<file path="src/rtl/if_id_fetch_stage_pkg.sv">
// Shared constants and types for the fetch stage and IF/ID register.
package fetch_pkg;

    localparam logic [31:0] NOP_INSTR   = 32'hD503201F;
    localparam int          INSTR_BYTES = 4;

    typedef enum logic {S_RUN, S_HALT} fetch_state_t;

endpackage

</file>
<file path="src/rtl/if_id_fetch_stage_if.sv">
// Control inputs, instruction-memory port and IF/ID outputs of the fetch stage.
interface if_id_fetch_stage_if #(
    parameter int ADDR_W  = 64,
    parameter int INSTR_W = 32
);
    logic               stall;
    logic               br_taken;
    logic [ADDR_W-1:0]  br_target;
    logic               halt_req;
    logic [ADDR_W-1:0]  imem_addr;
    logic [INSTR_W-1:0] imem_rdata;
    logic [ADDR_W-1:0]  id_pc;
    logic [INSTR_W-1:0] id_instr;
    logic               id_valid;

    modport master (
        input  stall, br_taken, br_target, halt_req, imem_rdata,
        output imem_addr, id_pc, id_instr, id_valid
    );

    modport slave (
        output stall, br_taken, br_target, halt_req, imem_rdata,
        input  imem_addr, id_pc, id_instr, id_valid
    );
endinterface

</file>
<file path="src/rtl/if_id_fetch_stage_regs.sv">
// Building blocks for the fetch stage: load-enable register and saturating counter.
module en_register #(
    parameter int               WIDTH     = 8,
    parameter logic [WIDTH-1:0] RESET_VAL = '0
) (
    input  logic             clk,
    input  logic             reset,
    input  logic             en,
    input  logic [WIDTH-1:0] d,
    output logic [WIDTH-1:0] q
);
    always_ff @(posedge clk) begin
        if (reset)
            q <= RESET_VAL;
        else if (en)
            q <= d;
    end
endmodule

module sat_counter #(
    parameter int WIDTH = 32
) (
    input  logic             clk,
    input  logic             reset,
    input  logic             inc,
    output logic [WIDTH-1:0] count
);
    // Sticks at all-ones so a long run never reads back as a small value.
    always_ff @(posedge clk) begin
        if (reset)
            count <= '0;
        else if (inc && (count != '1))
            count <= count + WIDTH'(1);
    end
endmodule

</file>
<file path="src/rtl/if_id_fetch_stage.sv">
// Fetch stage: PC, IF/ID register, stall/redirect/halt handling, perf counters.
module if_id_fetch_stage
    import fetch_pkg::*;
#(
    parameter int                ADDR_W   = 64,
    parameter int                INSTR_W  = 32,
    parameter logic [ADDR_W-1:0] RESET_PC = '0,
    parameter int                CNT_W    = 32
) (
    input  logic                clk,
    input  logic                reset,
    if_id_fetch_stage_if.master bus,
    output logic                halted,
    output logic [CNT_W-1:0]    fetch_cnt,
    output logic [CNT_W-1:0]    stall_cnt,
    output logic [CNT_W-1:0]    bubble_cnt
);
    fetch_state_t       state_q, state_d;
    logic               pc_en, id_en, bubble;
    logic               fetch_inc, stall_inc, bubble_inc;
    logic [ADDR_W-1:0]  pc_q, pc_d;
    logic [ADDR_W-1:0]  id_pc_d;
    logic [INSTR_W-1:0] id_instr_d;

    always_ff @(posedge clk) begin
        if (reset)
            state_q <= S_RUN;
        else
            state_q <= state_d;
    end

    // Priority in S_RUN: halt_req, then br_taken, then stall, then normal fetch.
    always_comb begin
        state_d    = state_q;
        pc_en      = 1'b0;
        id_en      = 1'b0;
        bubble     = 1'b0;
        fetch_inc  = 1'b0;
        stall_inc  = 1'b0;
        bubble_inc = 1'b0;
        if (state_q == S_RUN) begin
            if (bus.halt_req) begin
                state_d    = S_HALT;
                id_en      = 1'b1;
                bubble     = 1'b1;
                bubble_inc = 1'b1;
            end else if (bus.br_taken) begin
                pc_en      = 1'b1;
                id_en      = 1'b1;
                bubble     = 1'b1;
                bubble_inc = 1'b1;
            end else if (bus.stall) begin
                stall_inc  = 1'b1;
            end else begin
                pc_en      = 1'b1;
                id_en      = 1'b1;
                fetch_inc  = 1'b1;
            end
        end
    end

    // Redirect targets are forced onto an instruction boundary.
    assign pc_d = bus.br_taken ? (bus.br_target & ~ADDR_W'(INSTR_BYTES - 1))
                               : pc_q + ADDR_W'(INSTR_BYTES);

    assign id_pc_d    = bubble ? '0 : pc_q;
    assign id_instr_d = bubble ? INSTR_W'(NOP_INSTR) : bus.imem_rdata;

    assign bus.imem_addr = pc_q;
    assign halted        = (state_q == S_HALT);

    en_register #(.WIDTH(ADDR_W), .RESET_VAL(RESET_PC)) u_pc (
        .clk(clk), .reset(reset), .en(pc_en), .d(pc_d), .q(pc_q)
    );

    en_register #(.WIDTH(ADDR_W), .RESET_VAL('0)) u_id_pc (
        .clk(clk), .reset(reset), .en(id_en), .d(id_pc_d), .q(bus.id_pc)
    );

    en_register #(.WIDTH(INSTR_W), .RESET_VAL(INSTR_W'(NOP_INSTR))) u_id_instr (
        .clk(clk), .reset(reset), .en(id_en), .d(id_instr_d), .q(bus.id_instr)
    );

    en_register #(.WIDTH(1), .RESET_VAL(1'b0)) u_id_valid (
        .clk(clk), .reset(reset), .en(id_en), .d(~bubble), .q(bus.id_valid)
    );

    sat_counter #(.WIDTH(CNT_W)) u_fetch_cnt (
        .clk(clk), .reset(reset), .inc(fetch_inc), .count(fetch_cnt)
    );

    sat_counter #(.WIDTH(CNT_W)) u_stall_cnt (
        .clk(clk), .reset(reset), .inc(stall_inc), .count(stall_cnt)
    );

    sat_counter #(.WIDTH(CNT_W)) u_bubble_cnt (
        .clk(clk), .reset(reset), .inc(bubble_inc), .count(bubble_cnt)
    );
endmodule

</file>
<file path="src/flat_wrapper.sv">
// flat-port wrapper written by rule: the top's interface ports become plain ports
module if_id_fetch_stage_flat import fetch_pkg::*;
#(
    parameter int                ADDR_W   = 64,
    parameter int                INSTR_W  = 32,
    parameter logic [ADDR_W-1:0] RESET_PC = '0,
    parameter int                CNT_W    = 32
)
  (clk, reset, halted, fetch_cnt, stall_cnt, bubble_cnt, bus_stall, bus_br_taken, bus_br_target, bus_halt_req, bus_imem_rdata, bus_imem_addr, bus_id_pc, bus_id_instr, bus_id_valid);
  if_id_fetch_stage_if #(.ADDR_W(ADDR_W), .INSTR_W(INSTR_W)) bus_i ();
  input  logic clk;
  input  logic reset;
  output logic halted;
  output logic [CNT_W-1:0] fetch_cnt;
  output logic [CNT_W-1:0] stall_cnt;
  output logic [CNT_W-1:0] bubble_cnt;
  input wire logic [$bits(bus_i.stall)-1:0] bus_stall;
  input wire logic [$bits(bus_i.br_taken)-1:0] bus_br_taken;
  input wire logic [$bits(bus_i.br_target)-1:0] bus_br_target;
  input wire logic [$bits(bus_i.halt_req)-1:0] bus_halt_req;
  input wire logic [$bits(bus_i.imem_rdata)-1:0] bus_imem_rdata;
  output wire logic [$bits(bus_i.imem_addr)-1:0] bus_imem_addr;
  output wire logic [$bits(bus_i.id_pc)-1:0] bus_id_pc;
  output wire logic [$bits(bus_i.id_instr)-1:0] bus_id_instr;
  output wire logic [$bits(bus_i.id_valid)-1:0] bus_id_valid;
  assign bus_i.stall = bus_stall;
  assign bus_i.br_taken = bus_br_taken;
  assign bus_i.br_target = bus_br_target;
  assign bus_i.halt_req = bus_halt_req;
  assign bus_i.imem_rdata = bus_imem_rdata;
  assign bus_imem_addr = bus_i.imem_addr;
  assign bus_id_pc = bus_i.id_pc;
  assign bus_id_instr = bus_i.id_instr;
  assign bus_id_valid = bus_i.id_valid;
  if_id_fetch_stage #(.ADDR_W(ADDR_W), .INSTR_W(INSTR_W), .RESET_PC(RESET_PC), .CNT_W(CNT_W)) u_core (.clk(clk), .reset(reset), .bus(bus_i), .halted(halted), .fetch_cnt(fetch_cnt), .stall_cnt(stall_cnt), .bubble_cnt(bubble_cnt));
endmodule
</file>
<file path="config.mk">
export PLATFORM = ihp-sg13g2
export DESIGN_NAME = if_id_fetch_stage_flat
export DESIGN_NICKNAME = d
export VERILOG_FILES = /design/src/rtl/if_id_fetch_stage_pkg.sv /design/src/rtl/if_id_fetch_stage_if.sv /design/src/rtl/if_id_fetch_stage_regs.sv /design/src/rtl/if_id_fetch_stage.sv /design/src/flat_wrapper.sv
export SDC_FILE = /design/constraint.sdc
export NUM_CORES = 1
export LEC_CHECK = 0
export ABC_CLOCK_PERIOD_IN_PS = 1700
export BUFFER_PORTS_ARGS = -buffer_cell sg13g2_buf_2
export CORE_UTILIZATION = 55
export CTS_CLUSTER_SIZE = 6
export DETAILED_ROUTE_END_ITERATION = 8
export PLACE_DENSITY = 0.91
export SETUP_SLACK_MARGIN = 0.1
export SLEW_MARGIN = 25
export SYNTH_ARGS = -nofsm -noshare
export SYNTH_HDL_FRONTEND = slang
export SYNTH_SLANG_ARGS = --single-unit
</file>
<file path="constraint.sdc">
create_clock -name clk -period 1.7 [get_ports clk]
set_input_delay 0.255 -clock clk [delete_from_list [all_inputs] [get_ports clk]]
set_output_delay 0.255 -clock clk [all_outputs]
set_load 0.02 [all_outputs]
</file>
==> impl_metrics.py, run 1 <==
metrics = {
    "setup_path": {
        "cp-start-kind": "flop",
        "required_ns": 1.87,
        "startpoint": "u_core.u_pc.q[30]$_SDFFE_PP0P_",
        "cp-end-kind": "flop",
        "r2r_start": "u_core.u_pc.q[30]$_SDFFE_PP0P_",
        "cp.arrival_ns": 1.72,
        "worstSetupPathType": "flop to flop",
        "cp_max_fo": 5,
    },
    "grt": {
        "use_metal2_pct": 35.5,
        "gr-usage-metal3_pct": 20.0,
        "grt_max_degree": 9,
        "track_usage_pct": 13.7,
        "grt_pass1_wl_um": 97600,
        "first_global_vias": 13300,
        "grt_overflow": 0,
        "antenna_found_initial": 0,
        "busiest_layer": "Metal2",
        "use_metal4_pct": 0.742,
    },
    "sta": {
        "fin_crit_sh_pct": 90.8,
        "finalSetupViolCount": 0,
        "drv_fanout": 0,
        "clock_skew_ns": 0.0107,
        "max_slew_margin_pct": 86.6,
        "worst_pin_slew_ns": 0.336,
        "hold_violations": 0,
        "setup-tns-final_ns": 0,
        "fin_crit_ns": 1.54,
        "rsz0062_at_grt": "yes",
        "setup_ws_ns": 0.156,
        "clock.fmax_mhz": 648,
        "slew_viol_final": 0,
    },
    "min_path": {
        "hold_path.startpoint": "bus_imem_rdata[10]",
        "hold_path.class": "input pin to flop",
    },
    "clocking": {
        "clkTransAtPathRegs_ns": 0.02,
        "clock-sinks": 254,
        "cts_tree": "built",
        "cts.path.max_buffers": 3,
        "cts_buffers": 52,
        "clk_latency_ns": 0.32,
        "htree_num_levels": 3,
        "root_buffer": "buf_8",
        "postCtsHoldBufs": 0,
    },
    "floorplan": {
        "ios": 359,
        "start_util_pct": 55.7,
        "die_h_um": 245,
        "die_x_um": 245,
        "dieArea_um2": 60100,
        "taps": 0,
        "placeableCoreArea_um2": 43600,
        "num_rows": 55,
    },
    "place": {
        "gp_congestion": 0.590,
        "portBuffers": 352,
        "dp_slack_ns": 0.0368,
        "dp_cells": 2144,
        "hpwl_um": 50200,
    },
    "cells_and_area": {
        "antenna_cells": 0,
        "fillerInstances": 1835,
        "fin_util_pct": 74.0,
        "post_route_cells_drive_above_1_share_pct": 22.1,
        "syn_to_final_growth_pct": 32.7,
        "nets": 2322,
        "fin_cells": 2225,
    },
    "detailed_routing": {
        "routed_wl_um": 65200,
        "drt_iter0_drc": 1224,
        "ant_nets": 0,
        "num_vias": 13700,
        "drc": 0,
        "drtPass1Iterations": 5,
        "wl_per_cell_um": 29.3,
        "via_per_inst": 6.15,
    },
    "power": {
        "p_leak_nw": 940,
        "ir_drop_v": 0.0102,
        "powerDensity_nw_per_um2": 484,
        "totalPowerFinal_mw": 15.6,
    },
    "yosys": {
        "synth.distinct_cells": 35,
        "synthFlopType": "dfrbpq_1",
        "synth_cells": 1491,
        "synth.avg_cell_area_um2": 16.3,
        "yosysSeqAreaShare_pct": 51.2,
        "synth_area_um2": 24300,
        "yosys_warnings": 1,
        "synth_seq_cells": 254,
    },
    "job": {
        "drv_cap": 0,
    },
    "run_status": {
        "status": "complete, no violations",
    },
}
==> cell type report <==
class | count | area, um^2 | share of cell area, %
clock buffers | 57 | 2390 | 7.41
tie cells | 258 | 1870 | 5.80
multi-input cells | 1048 | 10400 | 32.3
inverters | 45 | 245 | 0.759
clock inverters | 1 | 10.9 | 0.0337
flip-flops and latches | 254 | 12500 | 38.6
repair buffers | 562 | 4880 | 15.1
==> logic make-up (layout without fill, tap and decap cells) <==
| kind of cell | after synthesis | count (layout) | synth area share, % |
|---|---|---|---|
| xor gates and xnor gates | 68 | 68 | 4.06 |
| DFF | 254 | 254 | 51.2 |
| other | 2 | 258 | 0.0597 |
| AOI/OAI and AO/OA | 286 | 286 | 12.0 |
| and+or+nand+nor | 680 | 680 | 25.5 |
| buffers and inverters | 187 | 665 | 6.19 |
| muxes | 14 | 14 | 1.05 |
==> routing by layer <==
metal	vias up	routed length [um]
Metal5	-	307
Metal4	18	4520
Metal3	727	26900
Metal2	6307	33400
Metal1	6629	-
==> final timing paths <==
kind / end / slack, ns / depth (start not counted)
worst min-delay path: u_core.u_id_instr.q[10]$_SDFFE_PP0P_ / 0.14 / 3
worst min register to register: u_core.u_id_instr.q[10]$_SDFFE_PP0P_ / 0.31 / 2
worst max register to register: u_core.u_pc.q[59]$_SDFFE_PP0P_ / 0.16 / 8
worst max-delay path: u_core.u_pc.q[59]$_SDFFE_PP0P_ / 0.16 / 8
==> per-stage QoR <==
| stage | cell area, um^2 | hold WS (ns) |
|---|---|---|
| floorplan | 26200 | 0.339 |
| detailed placement | 29600 | 0.298 |
| global route | 32300 | 0.107 |
| finish | 32300 | 0.137 |
| CTS | 32000 | 0.112 |
| global placement | 29600 | 0.291 |
==> critical path: stages, from the launching register on <==
cell	delay (ns)
dfrbpq_1	0.19
nand4_1	0.19
nor4_2	0.21
nand4_1	0.14
buf_4	0.13
buf_2	0.10
or4_1	0.22
mux2_1	0.13
a21oi_1	0.08
==> sequential cells by signal (all words and copies together) (netlist names) <==
signal and flops:
u_core.halted 1, u_core.u_bubble_cnt.count 32, u_core.u_fetch_cnt.count 32, u_core.u_id_instr.q 32, u_core.u_id_pc.q 62, u_core.u_id_valid.q 1
u_core.u_pc.q 62, u_core.u_stall_cnt.count 32
==> cell usage in the layout (no fill, tap or decap), types with 11 or more instances in the layout <==
cell      instances
and3_1           18
nand2_1          75
nor4_1           17
nor4_2           12
or4_1            11
a221oi_1         14
nor3_2           12
inv_1            45
buf_8            13
buf_16           48
xor2_1           30
nor3_1           84
and2_1           30
nand2b_1         12
nand3_1          54
and4_1           19
buf_1           172
xnor2_1          38
a21o_1           16
o21ai_1          86
mux2_1           14
a22oi_1         102
buf_2           380
nor2b_1          25
nand4_1          41
tiehi           254
nor2_1          239
dfrbpq_1        248
a21oi_1          68
==> timing repair <==
item / CTS / global route
setup buffers: 8 / 15
pin swaps: 3 / 24
endpoints found under the setup margin: 6 / 63
resized for setup: 0 / 24
==> cells in the mapped netlist, drive strengths merged, types with 13 or more instances <==
cell,n,share of area (%)
a21oi,68,2.5
nor3,96,3.9
nand2,80,2.4
nand4,41,1.8
buf,142,5.2
nand3,54,2.0
nor2b,25,0.93
and3,19,0.99
and2,30,1.1
and4,20,1.2
a22oi,102,4.6
o21ai,86,3.2
xnor2,38,2.3
dfrbpq,254,51
xor2,30,1.8
nor4,29,1.7
a221oi,14,0.84
nand2b,13,0.49
nor2,241,7.2
mux2,14,1.0
inv,45,1.0
a21o,16,0.84
==> report_power, final <==
part | switching, mW | internal [mW]
clock | 2.00 | 4.46
combinational | 0.556 | 0.293
sequential | 0.0873 | 8.21
No activity file was read; power rests on OpenSTA's default activity.
==> run 2, diff against run 1 <==
--- a/config.mk
+++ b/config.mk
@@ -7,12 +7,13 @@
 export LEC_CHECK = 0
 export ABC_CLOCK_PERIOD_IN_PS = 1700
 export BUFFER_PORTS_ARGS = -buffer_cell sg13g2_buf_2
-export CORE_UTILIZATION = 55
+export CORE_UTILIZATION = 40
+export CTS_BUF_LIST = sg13g2_buf_4 sg13g2_buf_8
 export CTS_CLUSTER_SIZE = 6
 export DETAILED_ROUTE_END_ITERATION = 8
-export PLACE_DENSITY = 0.91
+export PLACE_DENSITY = 0.71
 export SETUP_SLACK_MARGIN = 0.1
-export SLEW_MARGIN = 25
+export SLEW_MARGIN = 30
 export SYNTH_ARGS = -nofsm -noshare
 export SYNTH_HDL_FRONTEND = slang
 export SYNTH_SLANG_ARGS = --single-unit
==> impl_metrics.py, run 2 (same netlist as run 1, synthesis figures left out) <==
metrics = {
    "run_status": {
        "status": "complete, no violations",
    },
    "detailed_routing": {
        "routed_wl_um": 63300,
        "drt_iter0_drc": 776,
        "drc": 0,
        "wl_per_cell_um": 28.4,
        "via_per_inst": 5.76,
        "ant_nets": 0,
        "num_vias": 12800,
        "drtPass1Iterations": 5,
    },
    "cells_and_area": {
        "top_regs": "u_core.u_id_pc.q: 62 flops, u_core.u_pc.q: 62 flops",
        "final_cell_mix": "380 x buf_2, 254 x tiehi, 246 x dfrbpq_1",
        "ff_latch_area_um2": 12500,
        "fillerInstances": 3472,
        "multi_input_area_um2": 10400,
        "final_common_cell": "buf_2",
        "post_route_cells_drive_above_1_share_pct": 22.4,
        "nets": 2325,
        "syn_to_final_growth_pct": 29.1,
        "antenna_cells": 0,
    },
    "min_path": {
        "hold_path.class": "input pin to flop",
        "holdPathStages": 3,
        "hold_path.startpoint": "bus_imem_rdata[6]",
    },
    "sta": {
        "drv_fanout": 0,
        "fin_crit_ns": 1.55,
        "finalSetupViolCount": 0,
        "rsz0062_at_grt": "yes",
        "clock.fmax_mhz": 645,
        "worst_pin_slew_ns": 0.322,
        "fin_crit_sh_pct": 91.1,
        "setup_ws_ns": 0.151,
        "hold_violations": 0,
        "clock_skew_ns": 0.00903,
        "max_slew_margin_pct": 87.1,
        "slew_viol_final": 0,
        "setup-tns-final_ns": 0,
    },
    "place": {
        "portBuffers": 352,
        "dp_slack_ns": 0.0406,
        "hpwl_um": 51200,
        "gp_congestion": 0.568,
    },
    "floorplan": {
        "dieArea_um2": 79200,
        "taps": 0,
        "die_h_um": 281,
        "ios": 359,
        "start_util_pct": 40.9,
        "placeableCoreArea_um2": 59500,
        "num_rows": 64,
        "die_x_um": 281,
    },
    "clocking": {
        "clock-sinks": 254,
        "clk_latency_ns": 0.29,
        "cts_tree": "built",
        "cts_buffers": 52,
        "htree_num_levels": 3,
        "clkTransAtPathRegs_ns": 0.03,
        "cts.path.max_buffers": 3,
        "root_buffer": "buf_8",
    },
    "setup_path": {
        "cp-end-kind": "flop",
        "r2r_cells": 8,
        "worstSetupPathType": "flop to flop",
        "cp-start-kind": "flop",
        "crit_chain": "nand4_1, nor4_2, nand4_1, buf_4, buf_2, nor3_2, nand4_1, nand3_1",
        "startpoint": "u_core.u_pc.q[28]$_SDFFE_PP0P_",
        "r2r_start": "u_core.u_pc.q[28]$_SDFFE_PP0P_",
        "cp.buffers_inverters": 2,
        "cp.arrival_ns": 1.71,
        "crit_cells": 8,
        "required_ns": 1.86,
        "crit_family": "simple AND/OR/NAND/NOR gates",
        "crit_path_max_incr_delay_ns": 0.21,
        "cp_slowest_cell": "nand4_1",
        "reg2reg_slack_ns": 0.15,
        "worst_path_most_repeated_cell": "nand4_1",
        "cp_max_fo": 7,
    },
    "grt": {
        "track_usage_pct": 10.2,
        "busiest_layer": "Metal2",
        "antenna_found_initial": 0,
        "gr-usage-metal3_pct": 16.6,
        "use_metal4_pct": 0.200,
        "grt_max_degree": 9,
        "use_metal2_pct": 24.7,
        "grt_pass1_wl_um": 95100,
        "grt_overflow": 0,
        "first_global_vias": 13000,
    },
    "power": {
        "p_leak_nw": 1890,
        "powerDensity_nw_per_um2": 423,
        "ir_drop_v": 0.0118,
    },
    "job": {
        "drv_cap": 0,
    },
}
## run 2: changes by cell type in the layout (fill, tap and decap cells not counted), moves of 2 or more
cell	previous run	this run
nor3_2	12	10
buf_1	172	166
nor4_1	17	15
nor4_2	12	14
buf_8	13	69
dfrbpq_1	248	246
dfrbpq_2	6	8
nor3_1	84	86
buf_16	48	0
## run 2: worst paths after layout
check                                   endpoint
min reg2reg    u_core.u_id_pc.q[12]$_SDFFE_PP0P_
max reg2reg       u_core.u_pc.q[60]$_SDFFE_PP0P_
max               u_core.u_pc.q[60]$_SDFFE_PP0P_
min          u_core.u_id_instr.q[6]$_SDFFE_PP0P_
## run 2: through the flow
step                instances  cell area (um^2)  hold slack, ns  power (mW)  utilization (%)
global route             2228             31400           0.133        13.7             52.8
global placement         2152             29700           0.291        9.17             50.0
floorplan                1747             26200           0.339        8.80                -
finish                   2228             31400           0.168        13.3             52.8
CTS                      2219             31200           0.132        13.3             52.4
detailed placement       2153             29800           0.295        9.19             50.0
## run 2: where the power goes
group,internal [mW],switching (mW)
Combinational,0.308,0.542
Clock,2.46,1.67
Sequential,8.20,0.0818
Total,11.0,2.29
## run 2: tightest hold or removal path, delay by kind of cell
kind,cells,cell delay [ns]
compound gates,1,0.07
buf+inv,1,0.06
simple gates,1,0.04
## run 2: final cells by class
cell class,instances,area share (%)
clock buffer,57,4.28
clock inverter,1,0.0347
inverter,45,0.781
multi-input combinational,1048,33.2
sequential,254,39.7
tie,258,5.97
timing repair buffer,565,16.1
## run 2: repair_timing
item | in CTS | in global routing
setup buffers | 8 | 9
pin swaps | 6 | 19
setup endpoints to repair | 7 | 54
hold buffers | 0 | 0
resized for setup | 0 | 27
gates cloned | 0 | 0
## run 2: layer usage
metal   routed length (um)  up-vias
Metal2               32800     5905
Metal4                1900        4
Metal5                  37        -
Metal3               28600      297
Metal1                   -     6619
==> run 3, diff against run 2 <==
--- a/config.mk
+++ b/config.mk
@@ -7,13 +7,14 @@
 export LEC_CHECK = 0
 export ABC_CLOCK_PERIOD_IN_PS = 1700
 export BUFFER_PORTS_ARGS = -buffer_cell sg13g2_buf_2
-export CORE_UTILIZATION = 40
-export CTS_BUF_LIST = sg13g2_buf_4 sg13g2_buf_8
+export CORE_UTILIZATION = 30
+export CTS_BUF_LIST = sg13g2_buf_16
 export CTS_CLUSTER_SIZE = 6
 export DETAILED_ROUTE_END_ITERATION = 8
-export PLACE_DENSITY = 0.71
+export PLACE_DENSITY = 0.57
 export SETUP_SLACK_MARGIN = 0.1
 export SLEW_MARGIN = 30
 export SYNTH_ARGS = -nofsm -noshare
 export SYNTH_HDL_FRONTEND = slang
+export SYNTH_HIERARCHICAL = 1
 export SYNTH_SLANG_ARGS = --single-unit
==> impl_metrics.py, run 3 <==
metrics = {
    "setup_path": {
        "crit_family": "simple AND/OR/NAND/NOR gates",
        "crit_chain": "nand4_1, nor4_2, buf_2, nand4_1, buf_4, buf_1, buf_8, xnor2_1, o21ai_1, nand2_1, a21oi_2",
        "worstSetupPathType": "flop to flop",
        "cp-start-kind": "flop",
        "cp.arrival_ns": 1.75,
        "cp_slowest_cell": "nor4_2",
        "cp_max_fo": 6,
        "reg2reg_slack_ns": 0.10,
        "cp-end-kind": "flop",
        "crit_path_max_incr_delay_ns": 0.20,
        "worst_path_most_repeated_cell": "nand4_1",
        "required_ns": 1.86,
        "cp.buffers_inverters": 4,
    },
    "sta": {
        "setup_ws_ns": 0.104,
        "slew_viol_final": 0,
        "setup-tns-final_ns": 0,
        "worst_pin_slew_ns": 0.323,
        "hold_violations": 0,
        "clock_skew_ns": 0.00724,
        "fin_crit_sh_pct": 93.9,
        "drv_fanout": 0,
        "rsz0062_at_grt": "yes",
        "clock.fmax_mhz": 626,
        "max_slew_margin_pct": 87.1,
        "finalSetupViolCount": 0,
        "timing.hold.ws_ns": 0.215,
        "fin_crit_ns": 1.60,
    },
    "yosys": {
        "yosys.area.top_type": "dfrbpq_1",
        "yosys_warnings": 11,
        "synthFlopType": "dfrbpq_1",
        "synth_top_area_share_pct": 44.7,
        "synth_cells": 1755,
        "yosysSeqAreaShare_pct": 44.7,
        "synth.cells.most_frequent": "268 x nand2_1, 258 x dfrbpq_1, 168 x nand2b_1",
        "synth.distinct_cells": 37,
        "synth_seq_cells": 258,
        "synth_area_um2": 28300,
        "synth.most_common_cell": "nand2_1",
        "synth.avg_cell_area_um2": 16.1,
        "synthTopCellsByArea": "dfrbpq_1 45%, nand2_1 6.9%, a21oi_2 6.4%",
    },
    "detailed_routing": {
        "routed_wl_um": 71100,
        "wl_metal3_um": 31700,
        "wl_per_cell_um": 27.2,
        "via_per_inst": 5.44,
        "route.metal4.wl_um": 961,
        "drtPass1Iterations": 5,
        "drt_iter0_drc": 833,
        "drt-metal2-wl_um": 38400,
        "num_vias": 14200,
        "ant_nets": 0,
        "highest_layer": "Metal4",
        "drc": 0,
    },
    "clocking": {
        "cts_tree": "built",
        "clk_latency_ns": 0.28,
        "postCtsHoldBufs": 0,
        "clkTransAtPathRegs_ns": 0.02,
        "cts.path.max_buffers": 3,
        "cts_buffers": 52,
        "htree_num_levels": 3,
        "clock-sinks": 258,
        "root_buffer": "buf_16",
    },
    "floorplan": {
        "ios": 359,
        "num_rows": 80,
        "dieArea_um2": 117000,
        "start_util_pct": 30.5,
        "taps": 0,
        "die_x_um": 342,
        "die_h_um": 342,
        "placeableCoreArea_um2": 92800,
    },
    "place": {
        "portBuffers": 356,
        "dp_slack_ns": -0.0763,
        "hpwl_um": 57200,
        "gp_congestion": 0.564,
        "placed_cell_area_um2": 33900,
    },
    "grt": {
        "first_global_vias": 14500,
        "grt_overflow": 0,
        "grt_max_degree": 9,
        "grt_pass1_wl_um": 105000,
        "antenna_found_initial": 0,
        "track_usage_pct": 7.75,
    },
    "run_status": {
        "status": "complete, no violations",
    },
    "power": {
        "powerDensity_nw_per_um2": 445,
        "ir_drop_v": 0.00931,
        "p_leak_nw": 3660,
    },
    "cells_and_area": {
        "finalInstanceArea_um2": 37400,
        "nets": 2710,
        "fillerInstances": 5886,
        "syn_to_final_growth_pct": 32.0,
        "final_cell_mix": "389 x buf_2, 262 x nand2_1, 258 x tiehi",
        "post_route_cells_drive_above_1_share_pct": 26.8,
        "final_common_cell": "buf_2",
        "antenna_cells": 0,
        "top_regs": "u_core/u_id_pc/q: 64 flops, u_core/u_pc/q: 64 flops",
    },
    "job": {
        "drv_cap": 0,
    },
    "min_path": {
        "hold_path.class": "input pin to flop",
    },
}
[run 3: changes by cell type in the layout (fill, tap and decap cells not counted), sizes merged, moves of 11 or more]
cell | before | now
and2 | 30 | 93
xnor2 | 38 | 56
a21o | 16 | 0
nand2 | 80 | 268
buf | 622 | 728
o21ai | 86 | 117
a22oi | 102 | 1
nand4 | 41 | 52
or3 | 7 | 37
nand2b | 13 | 168
nor2 | 241 | 65
nor3 | 96 | 33
or2 | 8 | 21
a21oi | 68 | 203
[run 3: power by group]
| part | switching, mW | internal [mW] |
|---|---|---|
| Combinational | 0.662 | 0.513 |
| Sequential | 0.0618 | 8.35 |
| Clock | 2.18 | 4.86 |
[run 3: per-layer routing]
metal   vias up  track usage, %
Metal5        -               0
Metal4        0               0
Metal3      216            12.7
Metal2     6366            18.8
Metal1     7615               -
[run 3: cell type report]
| class | instances | area (um^2) | share of cell area, % |
|---|---|---|---|
| Clock buffer | 57 | 2590 | 6.92 |
| Sequential cell | 258 | 12600 | 33.8 |
| Inverter | 50 | 272 | 0.728 |
| Tie cell | 258 | 1870 | 5.01 |
| Timing Repair Buffer | 671 | 6430 | 17.2 |
| Multi-Input combinational cell | 1318 | 13600 | 36.3 |
[run 3: what timing repair did]
action | CTS | global route
setup buffers | 5 | 27
gates resized for setup | 6 | 60
setup endpoints to repair | 31 | 62
pin swaps | 17 | 46
[run 3: worst paths after layout]
kind         cells after the start                            startpoint                              endpoint
max                             11        u_core/u_pc/q[38]$_SDFFE_PP0P_        u_core/u_pc/q[42]$_SDFFE_PP0P_
min                              4                    bus_imem_rdata[29]  u_core/u_id_instr/q[29]$_SDFFE_PP0P_
max reg2reg                     11        u_core/u_pc/q[38]$_SDFFE_PP0P_        u_core/u_pc/q[42]$_SDFFE_PP0P_
min reg2reg                      2  u_core/u_id_instr/q[20]$_SDFFE_PP0P_  u_core/u_id_instr/q[20]$_SDFFE_PP0P_
[run 3: logic make-up after synthesis]
logic type                after synthesis  share of synthesized area (%)
AOI/OAI and AO/OA                     327                           13.0
DFF                                   258                           44.7
muxes                                  15                          0.961
other                                   8                          0.205
xor gates and xnor gates               79                           4.05
buffers and inverters                 171                           8.29
and+or+nand+nor                       897                           28.8
[run 3: worst register-to-register path: cells and delay by family (launching register included)]
family,cells,stage delay (ns)
AO/OA/AOI/OAI,2,0.17
XOR/XNOR,1,0.09
buffers and inverters,4,0.45
flip-flops,1,0.19
AND/OR/NAND/NOR,4,0.59
[run 3: per-stage QoR]
stage / power (mW) / cells / utilization, %
global placement: 9.63 / 2522 / 36.5
detailed placement: 9.64 / 2523 / 36.5
CTS: 16.8 / 2585 / 39.4
floorplan: 9.30 / 2005 / -
finish: 16.6 / 2612 / 40.3
global route: 17.2 / 2612 / 40.3
